===== src/rtl/tick_pkg.sv =====
// Shared constants and helpers for the tick generator: default clock rate,
// counter width derivation and the configuration channel-index width.
package tick_pkg;

    localparam int DEFAULT_CLK_FREQ_HZ = 100_000_000;
    localparam int CFG_CH_W            = 4;

    // Bits needed to hold freq_hz itself, since it is loaded as a divisor value.
    function automatic int cnt_width(input int freq_hz);
        return $clog2(freq_hz + 1);
    endfunction

endpackage


===== src/rtl/tick_channel.sv =====
// One tick channel: divisor register, free-running counter, registered tick
// pulse and a square wave that toggles on every tick.
module tick_channel #(
    parameter int               CNT_W     = 27,
    parameter logic [CNT_W-1:0] RESET_DIV = '1
) (
    input  logic             clk,
    input  logic             rst,
    input  logic             en,
    input  logic             sync,
    input  logic             load,
    input  logic [CNT_W-1:0] load_div,
    output logic             tick,
    output logic             square
);

    logic [CNT_W-1:0] div;
    logic [CNT_W-1:0] cnt;
    logic [CNT_W-1:0] eff_div;
    logic             term;

    // Divisors of 0 and 1 both mean "tick every enabled cycle".
    assign eff_div = (div <= CNT_W'(1)) ? CNT_W'(1) : div;
    assign term    = (cnt == eff_div - CNT_W'(1));

    // A load also realigns its own channel, so it covers the load+sync case.
    always_ff @(posedge clk) begin
        if (rst) begin
            div    <= RESET_DIV;
            cnt    <= '0;
            tick   <= 1'b0;
            square <= 1'b0;
        end else if (load) begin
            div  <= load_div;
            cnt  <= '0;
            tick <= 1'b0;
        end else if (sync) begin
            cnt  <= '0;
            tick <= 1'b0;
        end else if (en) begin
            if (term) begin
                cnt    <= '0;
                tick   <= 1'b1;
                square <= ~square;
            end else begin
                cnt  <= cnt + CNT_W'(1);
                tick <= 1'b0;
            end
        end else begin
            tick <= 1'b0;
        end
    end

endmodule


===== src/rtl/tick_generator.sv =====
// Multi-channel tick generator: N_CH independent programmable dividers sharing
// one enable/sync, with a single divisor-load port decoded by channel index.
module tick_generator
    import tick_pkg::*;
#(
    parameter int CLK_FREQ_HZ = DEFAULT_CLK_FREQ_HZ,
    parameter int N_CH        = 4,
    parameter int CNT_W       = cnt_width(DEFAULT_CLK_FREQ_HZ)
) (
    input  logic                clk,
    input  logic                rst,
    input  logic                en,
    input  logic                sync,
    input  logic                cfg_valid,
    input  logic [CFG_CH_W-1:0] cfg_ch,
    input  logic [CNT_W-1:0]    cfg_div,
    output logic                cfg_ready,
    output logic                cfg_err,
    output logic [N_CH-1:0]     tick,
    output logic [N_CH-1:0]     square
);

    if (N_CH < 1 || N_CH > 16) begin : g_bad_n_ch
        $error("tick_generator: N_CH must be in 1..16");
    end
    if (64'(CLK_FREQ_HZ) >= (64'd1 << CNT_W)) begin : g_bad_cnt_w
        $error("tick_generator: CLK_FREQ_HZ does not fit in CNT_W bits");
    end

    logic accept;
    logic ch_bad;

    assign cfg_ready = ~rst;
    assign accept    = cfg_valid & cfg_ready;
    assign ch_bad    = (int'(cfg_ch) >= N_CH);

    always_ff @(posedge clk) begin
        if (rst) begin
            cfg_err <= 1'b0;
        end else begin
            cfg_err <= accept & ch_bad;
        end
    end

    for (genvar c = 0; c < N_CH; c++) begin : g_ch
        localparam logic [CFG_CH_W-1:0] CH_IDX = CFG_CH_W'(c);

        tick_channel #(
            .CNT_W     (CNT_W),
            .RESET_DIV (CNT_W'(CLK_FREQ_HZ))
        ) u_ch (
            .clk      (clk),
            .rst      (rst),
            .en       (en),
            .sync     (sync),
            .load     (accept && (cfg_ch == CH_IDX)),
            .load_div (cfg_div),
            .tick     (tick[c]),
            .square   (square[c])
        );
    end

endmodule


===== config.mk =====
export PLATFORM = ihp-sg13g2
export DESIGN_NAME = tick_generator
export DESIGN_NICKNAME = d
export VERILOG_FILES = /design/src/rtl/tick_pkg.sv /design/src/rtl/tick_channel.sv /design/src/rtl/tick_generator.sv
export SDC_FILE = /design/constraint.sdc
export NUM_CORES = 1
export LEC_CHECK = 0
export ABC_CLOCK_PERIOD_IN_PS = 2080
export BUFFER_PORTS_ARGS = -buffer_cell sg13g2_buf_4
export CORE_UTILIZATION = 30
export CTS_CLUSTER_SIZE = 7
export DETAILED_ROUTE_END_ITERATION = 7
export PLACE_DENSITY = 0.55
export SLEW_MARGIN = 20
export SYNTH_ARGS = -nofsm -noshare
export SYNTH_HDL_FRONTEND = slang
export SYNTH_HIERARCHICAL = 1
export SYNTH_SLANG_ARGS = --single-unit

===== constraint.sdc =====
create_clock -name clk -period 2.08 [get_ports clk]
set_input_delay 0.208 -clock clk [delete_from_list [all_inputs] [get_ports clk]]
set_output_delay 0.208 -clock clk [all_outputs]
set_load 0.05 [all_outputs]

==> metrics.csv, run 1 <==
metric;value;unit
outcome;finished clean;
worstPathRequired;2.24;ns
min_period_over_period;0.971;
initial_core_util;0.303;
cts-root-buf;buf_16;
min_delay_path_depth;3;
slew_headroom;0.804;
leakage;3.80;uW
ios;46;
yosys_warnings;7;
track_usage;0.0687;
yosysSeqAreaShare;0.395;
viasPerCell;5.94;
cts.sinks;225;
holdWs;0.149;ns
grt_overflow;0;
maxCapViolCount;0;
place_ws;-0.0648;ns
layout-drive-gt1-share;0.139;
drv_slew;0;
port_buffers;45;
clk_pin_slew;0.02;ns
cts_buffer_depth;3;
fp.dieH;340;um
r2r_end;g_ch[0].u_ch/square;
wl_per_cell;27.7;um
cts_buffers;42;
grt_pass1_wl;93.5;mm
cts_tree;done;
crit_chain;nor4_2 -> buf_2 -> and4_1 -> buf_1 -> a21oi_2 -> and3_1 -> mux2_1 -> nand4_1 -> nor4_2 -> buf_1 -> mux2_1;
drc;0;
worst-setup-path-type;flop to flop;
synth_area_per_cell;15.9;um2
synth_cell_types;36;
setup_ws;0.0610;ns
nets;2255;
drt-initial-drc-count;763;
syn_inst;1752;
r2r.worst_path.cells;11;
die_x;340;um
clk_latency;0.28;ns
r2r_setup_slack;0.06;ns
drtAntennaViolNets;0;
ctsHoldBuffers;0;
ir_worst_vdd;16.4;mV
grt_pass1_vias;13400;
synth_ff_type;dfrbpq_1;
setup_tns;0;ns
rows;80;
finalClockSkew;0.00845;ns
dr.pass1.iters;5;
postLayoutCoreUtil;0.367;
grt_max_degree;9;
cp_slowest_stage_delay;0.21;ns
startpoint_type;flop;
min_to;g_ch[2].u_ch/div[7];
coreArea;92000;um2
drv_fanout;0;
slowest_stage;nor4_2;
design_area;33800;um2
min_path_type;input pin to flop;
rsz0062_at_grt;true;
finalHoldViolCount;0;
cellPowerDensity;332;nW/um2
fmax;495;MHz
syn_area;27900;um2
finalSetupViolCount;0;
htree_levels;3;
worstPathArrival;2.17;ns
dpl.hpwl;48.6;mm
min_from;cfg_div[7];
endpoint_kind;flop;
place.gp.congestion;0.467;
area_growth;21.1;%
ys_ff_latch;225;
critPathMaxFanout;5;
floorplan.die_area;115000;um2
timing.rr.start;g_ch[0].u_ch/div[9];
place_area;30700;um2
tap_cells;0;
diodes;0;
worst-slew-pin-transition;0.492;ns
antenna_found_initial;0;
routed_wl;61.6;mm
vias;13200;
period_minus_slack;2.02;ns
## Yosys cell counts, types with 5 or more instances
library cell	count	share of area
nor4_1	40	0.016
buf_16	8	0.013
buf_1	104	0.027
a22oi_1	20	0.0078
xnor2_1	112	0.058
and3_1	17	0.0077
nor4_2	14	0.011
nor3_1	86	0.028
a221oi_1	12	0.0062
and4_1	28	0.015
nand4_1	56	0.022
dfrbpq_1	225	0.40
or4_1	20	0.010
buf_8	12	0.010
nor2b_1	48	0.016
o21ai_1	60	0.020
nor2_1	80	0.021
or3_1	12	0.0055
nand2_1	145	0.038
or2_1	52	0.017
mux2_1	60	0.039
tiehi	5	0.0013
nand2b_1	78	0.025
xor2_1	112	0.058
inv_1	53	0.010
nor3_2	84	0.049
nand3_1	64	0.021
buf_4	12	0.0062
a21oi_1	80	0.026
and2_1	32	0.010
## power breakdown
part	internal, uW	switching [uW]
clock network	3490	1570
logic	120	243
registers	5760	14.1
## through the flow
stage | cells | power [uW]
final | 2226 | 11200
after global routing | 2226 | 11500
after CTS | 2184 | 11300
after detailed placement | 2131 | 6170
after global placement | 2131 | 6170
after floorplan | 1972 | 5990
## layout by cell type, fill, tap and decap left out, types with 78 or more instances in the layout
master	instances
buf_1	231
nor3_2	88
dfrbpq_1	219
tiehi	225
nor2_1	80
nand2_1	145
nor3_1	82
nand2b_1	78
xor2_1	112
a21oi_1	80
xnor2_1	112
## sequential cells by signal, indices dropped and copies added (netlist names)
register and count:
cfg_err 1, g_ch.u_ch/cnt 108, g_ch.u_ch/square 4, g_ch.u_ch/tick 4, g_ch.u_ch/div 108
## critical path, delay by kind of cell, from the launching register on
| kind | cells | cell delay (ns) |
|---|---|---|
| flip-flops | 1 | 0.18 |
| AO/OA/AOI/OAI | 1 | 0.14 |
| buffers and inverters | 3 | 0.38 |
| AND/OR/NAND/NOR | 5 | 0.88 |
| multiplexers | 2 | 0.32 |
## worst max-delay path by stage
stage | start | endpoint
floorplan | g_ch[0].u_ch/div[9] | g_ch[0].u_ch/cnt[10]
global placement | g_ch[3].u_ch/div[9] | g_ch[3].u_ch/square
detailed placement | g_ch[3].u_ch/div[9] | g_ch[3].u_ch/square
CTS | g_ch[0].u_ch/div[3] | g_ch[0].u_ch/cnt[14]
global route | g_ch[3].u_ch/div[1] | g_ch[3].u_ch/cnt[7]
finish | g_ch[0].u_ch/div[9] | g_ch[0].u_ch/square
## cell type report
type,count,area [um2]
clock buffer,50,2270
clock inverter,1,5.44
fill,5900,58300
inverter,53,288
multi-input combinational,1329,15200
sequential,225,11000
tie,225,1630
timing repair buffer,343,3310
## cell families after synthesis
| group | after synthesis | synth area share |
|---|---|---|
| AO/OA/AOI/OAI | 180 | 0.0635 |
| buffers and inverters | 193 | 0.0682 |
| other | 5 | 0.00130 |
| flip-flops | 225 | 0.395 |
| AND/OR/NAND/NOR | 865 | 0.316 |
| XOR/XNOR | 224 | 0.117 |
| multiplexers | 60 | 0.0391 |
## layer usage
layer   track usage  routed length, um  up-vias
Metal5            0                  1        -
Metal4      0.00132               1840        2
Metal3        0.107              26100      272
Metal2        0.173              33600     6020
Metal1            -                  -     6928
## what timing repair did
action                                 4_1_cts  5_1_grt
setup endpoints to repair                   53      108
setup buffers                                2       44
endpoints found under the hold margin        0        0
resized for setup                            6       65
pin swaps                                    3       48
Power figures use the tool's default switching activity.
==> inputs of run 2 (changes only) <==
--- a/config.mk
+++ b/config.mk
@@ -5,12 +5,13 @@
 export SDC_FILE = /design/constraint.sdc
 export NUM_CORES = 1
 export LEC_CHECK = 0
+export ABC_AREA = 1
 export ABC_CLOCK_PERIOD_IN_PS = 2080
 export BUFFER_PORTS_ARGS = -buffer_cell sg13g2_buf_4
 export CORE_UTILIZATION = 30
 export CTS_CLUSTER_SIZE = 7
 export DETAILED_ROUTE_END_ITERATION = 7
-export PLACE_DENSITY = 0.55
+export PLACE_DENSITY = 0.56
 export SLEW_MARGIN = 20
 export SYNTH_ARGS = -nofsm -noshare
 export SYNTH_HDL_FRONTEND = slang
==> metrics.csv, run 2 <==
metric;value;unit
ctsHoldBuffers;0;
area_growth;34.7;%
syn_inst;1852;
rsz0062_at_grt;true;
wl_per_cell;21.9;um
setup_ws;-0.0549;ns
die_x;323;um
largestRegisters;g_ch.u_ch/cnt (108), g_ch.u_ch/div (108);
layout.area.seq;11100;um2
grt_pass1_vias;13600;
rows;75;
ios;46;
design_area;33500;um2
nets;2583;
worstPathArrival;2.28;ns
min_from;cfg_div[3];
dr.pass1.iters;5;
cts-root-buf;buf_16;
yosys.cell_count.top_type;nand2_1;
setup_tns;-1.60;ns
startpoint_type;flop;
layout_common_cells;385 x buf_1, 309 x nand2_1, 225 x tiehi;
r2r.worst_path.cells;22;
cts_tree;done;
cts.sinks;225;
coreArea;81400;um2
synth_top_area_frac;0.444;
tap_cells;0;
synth_compound_area_frac;0.0958;
ir_worst_vdd;11.5;mV
synth_mux_area_frac;0;
finalHoldViolCount;0;
vias;13500;
yosys_warnings;7;
place_area;29600;um2
viasPerCell;5.29;
worstPathRequired;2.23;ns
maxCapViolCount;0;
port_buffers;45;
min_path_type;input pin to flop;
worst-setup-path-type;flop to flop;
min_period_over_period;1.03;
slew_headroom;0.826;
track_usage;0.0691;
multi_input_area;12800;um2
clk_latency;0.27;ns
r2r_setup_slack;-0.05;ns
grt_max_degree;9;
grt_pass1_wl;85.3;mm
cts_buffer_depth;3;
ys_ff_latch;225;
violations;setup timing;
fp.dieH;323;um
syn_area;24800;um2
drt-initial-drc-count;696;
drc;0;
cellPowerDensity;338;nW/um2
yosysSeqAreaShare;0.444;
place.gp.congestion;0.451;
clk_pin_slew;0.02;ns
synthSimpleGateAreaFrac;0.322;
min_to;g_ch[2].u_ch/div[3];
synth_area_per_cell;13.4;um2
synth_top_area_cell;dfrbpq_1;
floorplan.die_area;104000;um2
drv_fanout;0;
ys_top_cells_by_area;dfrbpq_1 44%, nand2_1 10%, nor2_1 6.5%, xnor2_1 5.8%, a21oi_1 5.4%;
period_minus_slack;2.13;ns
diodes;0;
fmax;468;MHz
finalSetupViolCount;62;
critPathMaxFanout;8;
htree_levels;3;
drv_slew;0;
r2r_end;g_ch[0].u_ch/cnt[23];
drtAntennaViolNets;0;
leakage;3.14;uW
endpoint_kind;flop;
power;11300;uW
dpl.hpwl;43.8;mm
finalClockSkew;0.00413;ns
grt_overflow;0;
synth_ff_type;dfrbpq_1;
routed_wl;55.8;mm
timing.rr.start;g_ch[0].u_ch/div[23];
synth_comb_area_leader;simple AND/OR/NAND/NOR gates;
cts_buffers;42;
synth_common_cells;354 x nand2_1, 231 x inv_1, 225 x dfrbpq_1;
synthXorXnorAreaFrac;0.0608;
outcome;complete, but fails checks;
min_delay_path_depth;3;
fill_cells;5235;
worst-slew-pin-transition;0.437;ns
antenna_found_initial;1;
final_common_cell;buf_1;
synth_cell_types;23;
layout-drive-gt1-share;0.167;
initial_core_util;0.305;
-- run 2: cell count changes after synthesis, sizes merged, moves of 60 or more --
cell,delta
a21oi,+68
buf,-92
inv,+195
mux2,-60
nand2,+209
nand3,+70
nor2,+161
xor2,-108
-- run 2: power by group --
part           internal [uW]  switching, uW
combinational            188            327
sequential              5780           11.1
clock                   3490           1520
-- run 2: cells by family after synthesis --
| kind of cell | after synthesis |
|---|---|
| other cells | 5 |
| simple gates | 962 |
| flops | 225 |
| xor+xnor | 104 |
| compound gates | 260 |
| buf+inv | 296 |
-- run 2: how the worst max path moves through the flow --
stage	end	slack [ns]	from
CTS	g_ch[0].u_ch/cnt[6]	-0.002	g_ch[0].u_ch/div[24]
finish	g_ch[0].u_ch/cnt[23]	-0.05	g_ch[0].u_ch/div[23]
global placement	g_ch[2].u_ch/cnt[20]	-0.08	g_ch[2].u_ch/div[2]
global route	g_ch[1].u_ch/cnt[7]	-0.22	g_ch[1].u_ch/div[24]
floorplan	g_ch[0].u_ch/cnt[26]	0.06	g_ch[0].u_ch/cnt[0]
detailed placement	g_ch[0].u_ch/cnt[6]	-0.11	g_ch[0].u_ch/div[24]
-- run 2: worst max-delay path, cell delays in order (launching register included) --
cell and delay (ns):
dfrbpq_1 0.18, inv_2 0.04, nand3_1 0.08, nor2_1 0.05
nand2_1 0.05, nor2_2 0.04, nor3_2 0.12, nand3_1 0.14
nor2_2 0.10, nand2_2 0.07, nor2_2 0.12, buf_1 0.10
nand3_1 0.12, buf_1 0.11, nand2_2 0.04, xnor2_1 0.09
nand2_2 0.06, nor2_2 0.07, nor2b_2 0.13, nor2_2 0.07
inv_4 0.09, buf_8 0.11, nor3_2 0.03
-- run 2: per-layer routing --
| layer | GRT usage | wire length (um) | up-vias |
|---|---|---|---|
| Metal5 | 0 | 0 | - |
| Metal4 | 0.000449 | 1840 | 0 |
| Metal3 | 0.111 | 23700 | 229 |
| Metal2 | 0.170 | 30200 | 5908 |
| Metal1 | - | - | 7364 |
-- run 2: final cells by class --
type,instances,share of cell area
multi-input cells,1326,0.381
flip-flops and latches,225,0.331
repair buffers,479,0.129
clock buffers,50,0.0678
tie cells,225,0.0488
inverters,248,0.0429
clock inverters,1,0.000163
-- run 2: timing repair --
| item | CTS | global route |
|---|---|---|
| endpoints found under the hold margin | 0 | 0 |
| pin swaps | 28 | 70 |
| setup buffers | 20 | 37 |
| gates resized for setup | 41 | 218 |
| setup endpoints to repair | 110 | 116 |
-- run 2: stage by stage --
stage / cells / hold slack (ns) / utilization / worst slack [ns]
2_1_floorplan: 2072 / 0.267 / - / 0.0624
3_3_place_gp: 2454 / 0.294 / 0.364 / -0.0849
3_5_place_dp: 2454 / 0.302 / 0.364 / -0.112
4_1_cts: 2523 / 0.118 / 0.396 / -0.00162
5_1_grt: 2554 / 0.124 / 0.411 / -0.219
6_report: 2554 / 0.156 / 0.411 / -0.0549
